$ cat config.mk
export PLATFORM = ihp-sg13g2
export DESIGN_NAME = pipe_hazard_ctrl
export DESIGN_NICKNAME = d
export VERILOG_FILES = /design/src/rtl/pipe_hazard_ctrl.sv
export SDC_FILE = /design/constraint.sdc
export NUM_CORES = 1
export LEC_CHECK = 0
export ABC_AREA = 0
export BUFFER_PORTS_ARGS = -buffer_cell sg13g2_buf_2
export CAP_MARGIN = 15
export CORE_AREA = 25 25 88 91
export CTS_CLUSTER_DIAMETER = 200
export DETAILED_ROUTE_END_ITERATION = 16
export DIE_AREA = 0 0 113 116
export PLACE_DENSITY = 0.75
export SLEW_MARGIN = 0
export SYNTH_ARGS = -nofsm -noshare
export SYNTH_HDL_FRONTEND = slang
export SYNTH_SLANG_ARGS = --single-unit
$ cat constraint.sdc
create_clock -name clk -period 1.3 [get_ports clk]
set_clock_uncertainty 0.1 [all_clocks]
set_input_delay 0.26 -clock clk [delete_from_list [all_inputs] [get_ports clk]]
set_output_delay 0.26 -clock clk [all_outputs]
set_load 0.03 [all_outputs]
$ cat src/rtl/pipe_hazard_ctrl.sv
// Pipeline hazard controller: sequences IF/ID, ID/EX, EX/MEM, MEM/WB enables/flushes for
// load-use stalls, taken-branch redirects and data-memory wait. Define PIPE_PERF_EN for counters.
module pipe_hazard_ctrl #(
    parameter int unsigned REG_W    = 5,
    parameter int unsigned ZERO_REG = 31,
    parameter int unsigned MAX_WAIT = 64,
    parameter int unsigned CNT_W    = 16
) (
    input  logic             clk,
    input  logic             reset,
    input  logic [REG_W-1:0] id_rs1,
    input  logic [REG_W-1:0] id_rs2,
    input  logic             id_use_rs2,
    input  logic [REG_W-1:0] ex_rd,
    input  logic             ex_mem_read,
    input  logic             br_taken,
    input  logic             mem_busy,
    output logic             pc_en,
    output logic             ifid_en,
    output logic             ifid_flush,
    output logic             idex_en,
    output logic             idex_flush,
    output logic             exmem_en,
    output logic             memwb_en,
    output logic             mem_timeout,
    output logic [CNT_W-1:0] stall_cnt,
    output logic [CNT_W-1:0] flush_cnt
);

    localparam int unsigned       WAIT_W     = $clog2(MAX_WAIT + 1);
    localparam logic [WAIT_W-1:0] WAIT_LIMIT = WAIT_W'(MAX_WAIT);
    localparam logic [REG_W-1:0]  ZERO_IDX   = REG_W'(ZERO_REG);

    typedef enum logic [1:0] {
        StRun,
        StLuStall,
        StFlush,
        StMemWait
    } state_e;

    state_e            state_q, state_d;
    logic [WAIT_W-1:0] wait_ctr_q, wait_ctr_d;
    logic              mem_timeout_q, mem_timeout_d;
    logic              lu_hit;
    logic              lu_check;

    always_comb begin
        lu_hit = ex_mem_read && (ex_rd != ZERO_IDX) &&
                 ((ex_rd == id_rs1) || (id_use_rs2 && (ex_rd == id_rs2)));
    end

    // The cycle after a stall or flush, ID holds a replayed or bubbled instruction.
    always_comb begin
        lu_check = 1'b0;
        unique case (state_q)
            StRun:     lu_check = 1'b1;
            StMemWait: lu_check = 1'b1;
            StLuStall: lu_check = 1'b0;
            StFlush:   lu_check = 1'b0;
            default:   lu_check = 1'b0;
        endcase
    end

    always_comb begin
        pc_en         = 1'b1;
        ifid_en       = 1'b1;
        ifid_flush    = 1'b0;
        idex_en       = 1'b1;
        idex_flush    = 1'b0;
        exmem_en      = 1'b1;
        memwb_en      = 1'b1;
        state_d       = StRun;
        wait_ctr_d    = '0;
        mem_timeout_d = mem_timeout_q;

        if (!reset) begin
            pc_en         = 1'b0;
            ifid_en       = 1'b0;
            ifid_flush    = 1'b1;
            idex_en       = 1'b0;
            idex_flush    = 1'b1;
            exmem_en      = 1'b0;
            memwb_en      = 1'b0;
            mem_timeout_d = 1'b0;
        end else if (mem_busy) begin
            pc_en    = 1'b0;
            ifid_en  = 1'b0;
            idex_en  = 1'b0;
            exmem_en = 1'b0;
            memwb_en = 1'b0;
            state_d  = StMemWait;
            wait_ctr_d = (wait_ctr_q == WAIT_LIMIT) ? wait_ctr_q
                                                    : wait_ctr_q + WAIT_W'(1);
            if (wait_ctr_d == WAIT_LIMIT) begin
                mem_timeout_d = 1'b1;
            end
        end else if (br_taken) begin
            ifid_flush = 1'b1;
            idex_flush = 1'b1;
            state_d    = StFlush;
        end else if (lu_check && lu_hit) begin
            pc_en      = 1'b0;
            ifid_en    = 1'b0;
            idex_flush = 1'b1;
            state_d    = StLuStall;
        end
    end

    always_ff @(posedge clk) begin
        if (!reset) begin
            state_q       <= StRun;
            wait_ctr_q    <= '0;
            mem_timeout_q <= 1'b0;
        end else begin
            state_q       <= state_d;
            wait_ctr_q    <= wait_ctr_d;
            mem_timeout_q <= mem_timeout_d;
        end
    end

    assign mem_timeout = mem_timeout_q;

`ifdef PIPE_PERF_EN
    logic [CNT_W-1:0] stall_cnt_q, stall_cnt_d;
    logic [CNT_W-1:0] flush_cnt_q, flush_cnt_d;

    always_comb begin
        stall_cnt_d = stall_cnt_q;
        flush_cnt_d = flush_cnt_q;
        if (!pc_en && !(&stall_cnt_q)) begin
            stall_cnt_d = stall_cnt_q + CNT_W'(1);
        end
        if (!mem_busy && br_taken && !(&flush_cnt_q)) begin
            flush_cnt_d = flush_cnt_q + CNT_W'(1);
        end
    end

    always_ff @(posedge clk) begin
        if (!reset) begin
            stall_cnt_q <= '0;
            flush_cnt_q <= '0;
        end else begin
            stall_cnt_q <= stall_cnt_d;
            flush_cnt_q <= flush_cnt_d;
        end
    end

    assign stall_cnt = stall_cnt_q;
    assign flush_cnt = flush_cnt_q;
`else
    assign stall_cnt = '0;
    assign flush_cnt = '0;
`endif

    // A flushed register must still load, otherwise the bubble never enters.
    a_ifid_flush_en: assert property (@(posedge clk) !reset || !ifid_flush || ifid_en);
    a_idex_flush_en: assert property (@(posedge clk) !reset || !idex_flush || idex_en);

endmodule

### Yosys cells after proc, flatten, opt, wreduce, memory -nomap -nowiden

Index checks and enable logic that the tools add are counted.

| operators by class | value |
|---|---|
| multiplexer cells | 18 |
| reduce and logical (&&, ||, !) cells | 10 |
| add/sub/neg operators | 1 |
| equality and inequality tests | 8 |

Operators by type and width:

| cell | count |
|---|---|
| == test 7 bit (second input constant) | 2 |
| two-way mux 1 bit | 14 |
| == test 5 bit | 2 |
| adder 7 x 1 -> 7 bit (second input constant) | 1 |
| two-way mux 7 bit | 1 |
| != test 5 bit (second input constant) | 1 |
| == test 2 bit (second input constant) | 2 |
| logical AND 1 bit | 4 |
| two-way mux 2 bit | 2 |
| AND reduction 2 bit | 2 |
| OR reduction 2 bit | 2 |
| == test 2 x 1 -> 1 bit (second input constant) | 1 |
| zero test 2 bit | 1 |
| case mux 1 bit (2 select lines) | 1 |
| logical OR 1 bit | 1 |

| storage, ports and cells | value |
|---|---|
| input bits | 21 |
| register bits | 10 |
| word-level logic and storage cells | 40 |

### Longest topological paths before layout

Gate-level depths: netlist of the first run.

| depth | value |
|---|---|
| depth after elaboration | 9 |
| gate-level depth with buffers | 6 |
| depth with buffers taken out | 5 |

### Least setup slack after synthesis of the first run

Ideal clock, no wire load.

| path | value |
|---|---|
| path kind | input -> output |
| start point | input reset |
| end point | output pc_en |
| arrival | 1091 ps |
| setup slack | -151 ps |
| stages | 4 |
| data required time | 940 ps |
| cell sequence | inv_1 > nor2_1 > nor2b_1 > buf_1 |

| on the way | value |
|---|---|
| word-level cells in the longest chain between the ends | 1 |

Ends and longest elaborated chain:

| item | line | text |
|---|---|---|
| start, declared | 10 | `input logic reset,` |
| two-way mux 1 bit | -- |  |
| end, declared | 18 | `output logic pc_en,` |

No other way between the ends.

### Final worst setup path of the first run

| path | value |
|---|---|
| start point | input id_rs2[3] |
| end point | output idex_flush |

| on the way | value |
|---|---|
| word-level cells in the longest chain between the ends | 9 |

Ends and longest elaborated chain:

| item | line | text |
|---|---|---|
| start, declared | 12 | `input logic [REG_W-1:0] id_rs2,` |
| == test 5 bit | 49 | `((ex_rd == id_rs1) \|\| (id_use_rs2 && (ex_rd == id_rs2)));` |
| logical AND 1 bit | 49 |  |
| logical OR 1 bit | 49 |  |
| logical AND 1 bit | 48 | `lu_hit = ex_mem_read && (ex_rd != ZERO_IDX) &&` |
| logical AND 1 bit | 101 | `end else if (lu_check && lu_hit) begin` |
| two-way mux 1 bit | 101 |  |
| two-way mux 1 bit | 97 | `end else if (br_taken) begin` |
| two-way mux 1 bit | 85 | `end else if (mem_busy) begin` |
| two-way mux 1 bit | 76 | `if (!reset) begin` |
| end, declared | 22 | `output logic idex_flush,` |

No other way between the ends.

==> results of run 1 <==
==> worst register-to-register path, delay by kind of cell, from the launching register on <==
family             cells  stage delay (ns)
and+or+nand+nor        3             0.41
DFF                    1             0.24
AOI/OAI and AO/OA      2             0.16
==> how the worst max path moves through the flow <==
stage	cells after the start	endpoint	slack, ns
global route	7	idex_flush	-0.14
detailed placement	7	idex_flush	-0.11
floorplan	5	idex_flush	0.0005
finish	7	idex_flush	-0.09
CTS	7	idex_flush	-0.08
global placement	7	idex_flush	-0.09
==> stage by stage <==
stage | setup WS, ns | cells | power (mW) | instance area (um^2)
final | -0.09346 | 149 | 0.6972 | 1847
after global routing | -0.1429 | 149 | 0.7316 | 1847
after CTS | -0.08122 | 149 | 0.6942 | 1836
after detailed placement | -0.1116 | 144 | 0.5775 | 1695
after global placement | -0.09294 | 144 | 0.5756 | 1695
after floorplan | 0.0005022 | 145 | 0.5545 | 1667
==> placed cells by master, fill, tap and decap left out, types with 2 or more instances in the layout <==
| cell type | count |
|---|---|
| inv_1 | 4 |
| xor2_1 | 11 |
| buf_16 | 2 |
| tielo | 32 |
| buf_1 | 7 |
| o21ai_1 | 4 |
| and2_1 | 4 |
| xnor2_1 | 5 |
| dfrbpq_1 | 10 |
| nand2_1 | 3 |
| nor2_1 | 9 |
| nand3_1 | 2 |
| nor3_2 | 2 |
| tiehi | 10 |
| buf_2 | 28 |
| a22oi_1 | 2 |
| buf_4 | 2 |
| nand4_1 | 2 |
| a21oi_1 | 2 |
==> state kept, by name, indices dropped and copies added (netlist names) <==
| name | flops |
|---|---|
| wait_ctr_q | 7 |
| mem_timeout | 1 |
| state_q | 2 |
==> cells in the mapped netlist (3+ instances only) <==
cell type	number	area, um^2
buf_1	35	254.0
xor2_1	11	159.7
dfrbpq_1	10	489.9
nor2_1	10	72.58
xnor2_1	5	72.58
and2_1	4	36.29
inv_1	4	21.77
o21ai_1	4	36.29
nand2_1	3	21.77
==> cell type report <==
class                   instances  area, um^2  share of cell area [%]
tie cells                      42       304.8                   16.50
inverters                       4       21.77                   1.179
repair buffers                 36       397.4                   21.51
multi-input cells              54       606.0                   32.81
clock buffers                   3       27.22                   1.473
flip-flops and latches         10       489.9                   26.52
==> routing by layer <==
layer / wire length [um] / part of all wire [%] / up-vias / track usage (%)
Metal2: 2061 / 58 / 238 / 9.705
Metal5: 0 / 0 / - / 0
Metal4: 28 / 0.79 / 0 / 0
Metal1: - / - / 358 / -
Metal3: 1472 / 41 / 4 / 5.319
==> cells by family after synthesis <==
family / count (synthesis) / synth area share [%]
buffers and inverters: 39 / 20.38
other: 2 / 1.072
flip-flops: 10 / 36.20
AO/OA/AOI/OAI: 8 / 5.625
XOR/XNOR: 16 / 17.16
AND/OR/NAND/NOR: 30 / 19.57
==> power by group <==
part / switching, mW / internal [mW]
logic: 0.113 / 0.0579
clock network: 0.0566 / 0.0457
registers: 0.00321 / 0.420
==> timing repair <==
| item | CTS | global route |
|---|---|---|
| hold endpoints to repair | 0 | 0 |
| setup buffers | 2 | 0 |
| setup endpoints to repair | 3 | 3 |
| gates resized for setup | 9 | 1 |
| pin swaps | 8 | 0 |
==> impl_metrics.json, run 1 <==
{
  "vias_per_cell": 4.027,
  "setup_ws_ns": -0.09346,
  "row_count": 17,
  "whs_ns": 0.1846,
  "final_max_slew_viol_count": 0,
  "n_tap_cell": 0,
  "worstReg2RegStart": "wait_ctr_q[0]",
  "gr-total-overflow": 0,
  "grt_start_max_net_pins": 9,
  "final_core_util_pct": 46.06,
  "synth.avg_cell_area_um2": 12.89,
  "period_share_pct": 107.2,
  "via_count": 600,
  "status": "finished with violations",
  "syn_inst": 105,
  "setup_violations": 3,
  "crit_start": "id_rs2[3]",
  "diodes": 0,
  "cp-start-kind": "primary input",
  "die_w_um": 113,
  "max_freq_ghz": 0.7176,
  "violations": "setup timing",
  "clk_pin_slew_ns": 0.05,
  "p_leak_nw": 143.5,
  "synthesis.area_mm2": 0.001354,
  "dr.pass1.iters": 4,
  "hold_start": "reset",
  "critPathCaptureType": "primary output",
  "ff2ff_setup_slack_ns": 0.27,
  "ys_seq_elements": 10,
  "grt_pass1_vias": 613,
  "dieArea_mm2": 0.01311,
  "hold_class": "in -> reg",
  "io_pins": 61,
  "path_max_fanout": 2,
  "layout_min_cycle_time_ns": 1.393,
  "drive_above_1_share_pct": 24.83,
  "cts_max_level": 1,
  "synth_warnings": 1,
  "antenna_found_initial": 0,
  "hold-path-cell-count": 3,
  "root_buffer": "buf_2",
  "rsz0062_at_grt": "true",
  "totalNegativeSetupSlack_ns": -0.1967,
  "crit_path_max_incr_delay_ns": 0.15,
  "cp_cell_sequence": "buf_2 -> xor2_1 -> nor4_2 -> a22oi_1 -> or2_1 -> a22oi_1 -> buf_2",
  "power.density_mw_per_mm2": 377.5,
  "relSlewSlack_pct": 94.28,
  "gr-usage-all-layers_pct": 3.648,
  "drc": 0,
  "r2r_cells": 5,
  "cts_sinks": 10,
  "synthFlopType": "dfrbpq_1",
  "drt_iter0_markers": 34,
  "cts_tree": "built",
  "max_cap_viol_count": 0,
  "finalHoldViolCount": 0,
  "routabilityCongestion": 0.5964,
  "clk_latency_ns": 0.15,
  "seq_area_frac_synth_pct": 36.20,
  "numCtsBuffers": 3,
  "dp_hpwl_um": 3184,
  "clockBufferDepth": 2,
  "drv_fanout": 0,
  "antenna_left": 0,
  "tightest_slew_ns": 0.1434,
  "arrival_ns": 1.03,
  "grt_pass1_wl_um": 4968,
  "cts_hold_buf": 0,
  "fin_nets": 172,
  "post_synth_num_cell_types": 22,
  "critPathBufInv": 2,
  "fillCellCount": 248,
  "crit_required_ns": 0.94,
  "ir_drop_mv": 2.010,
  "crit_type": "in -> out",
  "critPathTopFamily": "simple AND/OR/NAND/NOR gates",
  "initial_core_util_pct": 33.76,
  "die_h_um": 116,
  "wl_um": 3562,
  "portBuffers": 28,
  "core_area_mm2": 0.004010,
  "syn_to_final_growth_pct": 36.46,
  "reg2reg_to": "mem_timeout",
  "cp_slowest_cell": "nor4_2",
  "hold-path-endpoint": "state_q[1]",
  "wl_per_cell_um": 23.91
}
No activity file was read; power rests on OpenSTA's default activity.
==> inputs of run 2 (changes only) <==
--- a/config.mk
+++ b/config.mk
@@ -12,7 +12,8 @@
 export CTS_CLUSTER_DIAMETER = 200
 export DETAILED_ROUTE_END_ITERATION = 16
 export DIE_AREA = 0 0 113 116
-export PLACE_DENSITY = 0.75
+export PLACE_DENSITY = 0.78
+export SETUP_SLACK_MARGIN = 0.5
 export SLEW_MARGIN = 0
 export SYNTH_ARGS = -nofsm -noshare
 export SYNTH_HDL_FRONTEND = slang
==> constraint.sdc (replaced) <==
create_clock -name clk -period 1.2 [get_ports clk]
set_clock_uncertainty 0.1 [all_clocks]
set_input_delay 0.24 -clock clk [delete_from_list [all_inputs] [get_ports clk]]
set_output_delay 0.24 -clock clk [all_outputs]
set_load 0.03 [all_outputs]
==> impl_metrics.json, run 2 (synthesis results as in run 1) <==
{
  "fin_nets": 198,
  "drt_iter0_markers": 124,
  "crit_top_cell": "a22oi_1",
  "dr_wl_metal3_um": 1461,
  "drive_above_1_share_pct": 34.09,
  "wl_per_cell_um": 26.02,
  "relSlewSlack_pct": 94.61,
  "antenna_found_initial": 0,
  "numCtsBuffers": 3,
  "cts_tree": "built",
  "syn_to_final_growth_pct": 80.83,
  "top_layer_used": "Metal4",
  "stdcell_count": 176,
  "cp-start-kind": "primary input",
  "final_common_cell": "tielo",
  "path_max_fanout": 2,
  "critPathCaptureType": "primary output",
  "period_share_pct": 116.0,
  "tightest_slew_ns": 0.1351,
  "initial_core_util_pct": 33.76,
  "reg2reg_to": "state_q[0]",
  "cp_cell_sequence": "buf_16 -> xor2_1 -> nor4_2 -> a22oi_1 -> or2_1 -> a22oi_1 -> buf_2",
  "diodes": 0,
  "routabilityCongestion": 0.5916,
  "top_register": "wait_ctr_q",
  "violations": "setup timing",
  "portBuffers": 28,
  "cts_max_level": 1,
  "clk_pin_slew_ns": 0.06,
  "dp_hpwl_um": 3165,
  "row_count": 17,
  "gr-total-overflow": 0,
  "setup_violations": 3,
  "wl_metal4_um": 220,
  "core_area_mm2": 0.004010,
  "io_pins": 61,
  "finalPower_uw": 849.1,
  "hold-path-cell-count": 3,
  "antenna_left": 0,
  "p_leak_nw": 120.4,
  "vias_per_cell": 4.250,
  "layout_min_cycle_time_ns": 1.392,
  "grt_pass1_vias": 727,
  "mostFrequentLayoutCells": "tielo, buf_2, buf_1",
  "ff2ff_setup_slack_ns": 0.16,
  "max_freq_ghz": 0.7183,
  "dieArea_mm2": 0.01311,
  "wirelength_metal2_um": 2896,
  "clk_latency_ns": 0.16,
  "cp_slowest_cell": "nor4_2",
  "dpl.cell_count": 145,
  "via_count": 748,
  "grt_pass1_wl_um": 6012,
  "crit_path_max_incr_delay_ns": 0.17,
  "grt_start_max_net_pins": 9,
  "die_h_um": 116,
  "final_max_slew_viol_count": 0,
  "power.density_mw_per_mm2": 346.9,
  "die_w_um": 113,
  "crit_type": "in -> out",
  "ir_drop_mv": 4.164,
  "finalHoldViolCount": 0,
  "dr.pass1.iters": 4,
  "clockBufferDepth": 2,
  "hold_start": "mem_busy",
  "crit_required_ns": 0.86,
  "cts_hold_buf": 0,
  "wl_um": 4579,
  "drc": 0,
  "hold_class": "in -> reg",
  "max_cap_viol_count": 0,
  "root_buffer": "buf_2",
  "status": "finished with violations",
  "arrival_ns": 1.05,
  "rsz0062_at_grt": "true",
  "n_tap_cell": 0,
  "cts_sinks": 10,
  "largest_reg_flops": 7,
  "r2r_cells": 6,
  "drv_fanout": 0,
  "setup_ws_ns": -0.1923,
  "gr-usage-all-layers_pct": 4.391,
  "worstReg2RegStart": "state_q[1]",
  "hold-path-endpoint": "mem_timeout"
}
## run 2: changes by cell type in the layout (fill, tap and decap cells not counted), sizes merged
| cell | delta |
|---|---|
| buf | +27 |
## run 2: critical path: cells and delay by family
| kind | cells | cell delay [ns] |
|---|---|---|
| AOI/OAI and AO/OA | 2 | 0.20 |
| xor gates and xnor gates | 1 | 0.10 |
| buffers and inverters | 2 | 0.21 |
| and+or+nand+nor | 2 | 0.30 |
## run 2: worst max-delay path by stage
stage / from / to / cells past startpoint
floorplan: ex_rd[4] / idex_flush / 5
global placement: ex_rd[4] / idex_flush / 7
detailed placement: ex_rd[4] / idex_flush / 7
CTS: id_rs2[2] / idex_flush / 7
global route: id_rs2[3] / idex_flush / 7
finish: id_rs2[2] / idex_flush / 7
## run 2: layer usage
layer | up-vias | GRT usage, %
Metal1 | 410 | -
Metal2 | 311 | 13.71
Metal3 | 27 | 4.787
Metal4 | 0 | 0
Metal5 | - | 0
## run 2: power by group
group          total [mW]  internal, mW  switching, mW
Clock               0.131        0.0591         0.0721
Combinational       0.259         0.122          0.137
Sequential          0.459         0.456        0.00304
## run 2: timing repair
item | in CTS | in global routing
resized for setup | 41 | 7
pin swaps | 15 | 15
setup buffers | 23 | 4
endpoints found under the hold margin | 0 | 0
setup endpoints to repair | 17 | 17
## run 2: final cells by class
| class | instances | area, um^2 |
|---|---|---|
| Fill cell | 213 | 1562 |
| Timing Repair Buffer | 62 | 948.9 |
| Multi-Input combinational cell | 54 | 622.3 |
| Sequential cell | 10 | 502.6 |
| Clock buffer | 4 | 34.47 |
| Tie cell | 42 | 304.8 |
| Inverter | 4 | 34.47 |
## run 2: through the flow
step	TNS, ns	hold slack, ns	instance area [um^2]	setup WS (ns)	util, %
final	-0.4338	0.1713	2448	-0.1923	61.04
after global routing	-0.6614	0.1747	2448	-0.2532	61.04
after CTS	-0.3716	0.1678	2353	-0.1438	58.69
after detailed placement	-0.5236	0.1748	1745	-0.1961	43.53
after global placement	-0.4240	0.1712	1745	-0.1624	43.53
after floorplan	-0.1099	0.1878	1744	-0.05822	-
==> inputs of run 3 (changes only) <==
--- a/config.mk
+++ b/config.mk
@@ -12,7 +12,7 @@
 export CTS_CLUSTER_DIAMETER = 200
 export DETAILED_ROUTE_END_ITERATION = 16
 export DIE_AREA = 0 0 113 116
-export PLACE_DENSITY = 0.78
+export PLACE_DENSITY = 0.75
 export SETUP_SLACK_MARGIN = 0.5
 export SLEW_MARGIN = 0
 export SYNTH_ARGS = -nofsm -noshare
==> constraint.sdc (replaced) <==
create_clock -name clk -period 1.5 [get_ports clk]
set_clock_uncertainty 0.1 [all_clocks]
set_input_delay 0.3 -clock clk [delete_from_list [all_inputs] [get_ports clk]]
set_output_delay 0.3 -clock clk [all_outputs]
set_load 0.03 [all_outputs]
==> impl_metrics.json, run 3 (synthesis results as in run 1) <==
{
  "hold-path-endpoint": "mem_timeout",
  "cts_sinks": 10,
  "max_freq_ghz": 0.6557,
  "wl_um": 4312,
  "crit_type": "in -> out",
  "dp_hpwl_um": 3128,
  "p_clk_share_pct": 13.0,
  "setup_violations": 1,
  "crit_path_max_incr_delay_ns": 0.15,
  "cts_hold_buf": 0,
  "dpl.cell_count": 141,
  "numCtsBuffers": 3,
  "tightest_slew_ns": 0.1584,
  "top_register": "wait_ctr_q",
  "die_w_um": 113,
  "diodes": 0,
  "syn_to_final_growth_pct": 76.94,
  "drv_fanout": 0,
  "largest_reg_flops": 7,
  "gr-total-overflow": 0,
  "hold_class": "reg -> reg",
  "p_leak_nw": 123.1,
  "cp_cell_sequence": "buf_16 -> xor2_1 -> nor4_2 -> a22oi_1 -> or2_1 -> a22oi_1 -> buf_4",
  "crit_required_ns": 1.10,
  "hold-path-cell-count": 2,
  "via_count": 738,
  "final_max_slew_viol_count": 0,
  "initial_core_util_pct": 33.76,
  "drive_above_1_share_pct": 29.34,
  "power.switching_uw": 160.2,
  "io_pins": 61,
  "ff2ff_setup_slack_ns": 0.47,
  "rsz0062_at_grt": "true",
  "setup_ws_ns": -0.02500,
  "mostFrequentLayoutCells": "tielo, buf_1, buf_2",
  "dr.pass1.iters": 4,
  "portBuffers": 28,
  "r2r_cells": 5,
  "wl_per_cell_um": 25.82,
  "grt_pass1_wl_um": 5608,
  "relSlewSlack_pct": 93.68,
  "max_cap_viol_count": 0,
  "die_h_um": 116,
  "p_sw_share_pct": 23.95,
  "gr-usage-all-layers_pct": 4.094,
  "final_common_cell": "tielo",
  "p_comb_share_pct": 32.0,
  "finalPower_uw": 668.8,
  "grt_start_max_net_pins": 9,
  "layout_min_cycle_time_ns": 1.525,
  "violations": "setup timing",
  "clk_pin_slew_ns": 0.05,
  "p_int_uw": 508.5,
  "core_area_mm2": 0.004010,
  "cp_slowest_cell": "nor4_2",
  "power.density_mw_per_mm2": 279.2,
  "path_max_fanout": 2,
  "arrival_ns": 1.13,
  "drt_iter0_markers": 33,
  "drc": 0,
  "worstReg2RegStart": "wait_ctr_q[2]",
  "clk_latency_ns": 0.15,
  "stdcell_count": 167,
  "clockBufferDepth": 2,
  "cts_tree": "built",
  "cts_max_level": 1,
  "status": "finished with violations",
  "crit_top_cell": "a22oi_1",
  "row_count": 17,
  "wl_metal4_um": 83,
  "antenna_found_initial": 0,
  "pwr-share-seq_pct": 54.9,
  "period_share_pct": 101.7,
  "root_buffer": "buf_2",
  "ir_drop_mv": 1.921,
  "whs_ns": 0.1906,
  "hold_start": "mem_timeout",
  "routabilityCongestion": 0.5977,
  "finalHoldViolCount": 0,
  "antenna_left": 0,
  "place_ws_ns": -0.01684,
  "cp-start-kind": "primary input",
  "vias_per_cell": 4.419,
  "critPathCaptureType": "primary output",
  "n_tap_cell": 0,
  "grt_pass1_vias": 659,
  "dr_wl_metal3_um": 1372,
  "dieArea_mm2": 0.01311,
  "wirelength_metal2_um": 2856,
  "fin_nets": 190,
  "reg2reg_to": "wait_ctr_q[6]",
  "fillCellCount": 215
}
-- run 3: cell count changes in the layout (fill, tap and decap cells not counted), sizes merged --
cell	change
buf	-9
-- run 3: final cells by class --
cell class | count | area [um^2] | area share, %
Timing Repair Buffer | 54 | 910.8 | 38.03
Multi-Input combinational cell | 54 | 618.7 | 25.83
Tie cell | 42 | 304.8 | 12.73
Inverter | 4 | 34.47 | 1.439
Clock buffer | 3 | 27.22 | 1.136
Sequential cell | 10 | 499.0 | 20.83
-- run 3: worst max path at each step --
stage               startpoint         end  slack (ns)  cells after the start
global placement      ex_rd[0]  idex_flush        0.02                      7
floorplan             ex_rd[4]  idex_flush        0.12                      5
global route          ex_rd[4]  idex_flush       -0.05                      8
CTS                  id_rs2[2]  idex_flush        0.05                      7
detailed placement    ex_rd[3]  idex_flush       -0.02                      8
finish               id_rs2[2]  idex_flush       -0.03                      7
-- run 3: power groups by stage --
stage                     sequential, mW  combinational [mW]  clock (mW)
after floorplan                    0.372               0.114           0
after global placement             0.373               0.126           0
after detailed placement           0.373               0.129           0
after CTS                          0.367               0.190      0.0911
after global routing               0.367               0.226       0.101
final                              0.367               0.214      0.0872
-- run 3: repair_timing --
item                                    in CTS  in global routing
pin swaps                                   14                 12
setup buffers                               16                  7
resized for setup                           38                 10
cloned                                       0                  0
endpoints found under the setup margin       9                 10
-- run 3: critical path, delay by kind of cell --
family                    cells  cell delay (ns)
and+or+nand+nor               2             0.29
AOI/OAI and AO/OA             2             0.22
buffers and inverters         2             0.21
xor gates and xnor gates      1             0.11
-- run 3: stage by stage --
step | util (%) | TNS, ns | cell area (um^2)
floorplan | - | 0 | 1718
global placement | 42.17 | 0 | 1691
finish | 59.73 | -0.02500 | 2395
global route | 59.73 | -0.06507 | 2395
detailed placement | 42.17 | -0.01684 | 1691
CTS | 55.97 | 0 | 2244
-- run 3: routing by layer --
metal   global-route usage, %  vias to the layer above  share of wire [%]
Metal5                      0                        -                  0
Metal4                      0                        0                1.9
Metal3                  4.591                       26                 32
Metal2                  12.62                      318                 66
Metal1                      -                      394                  -
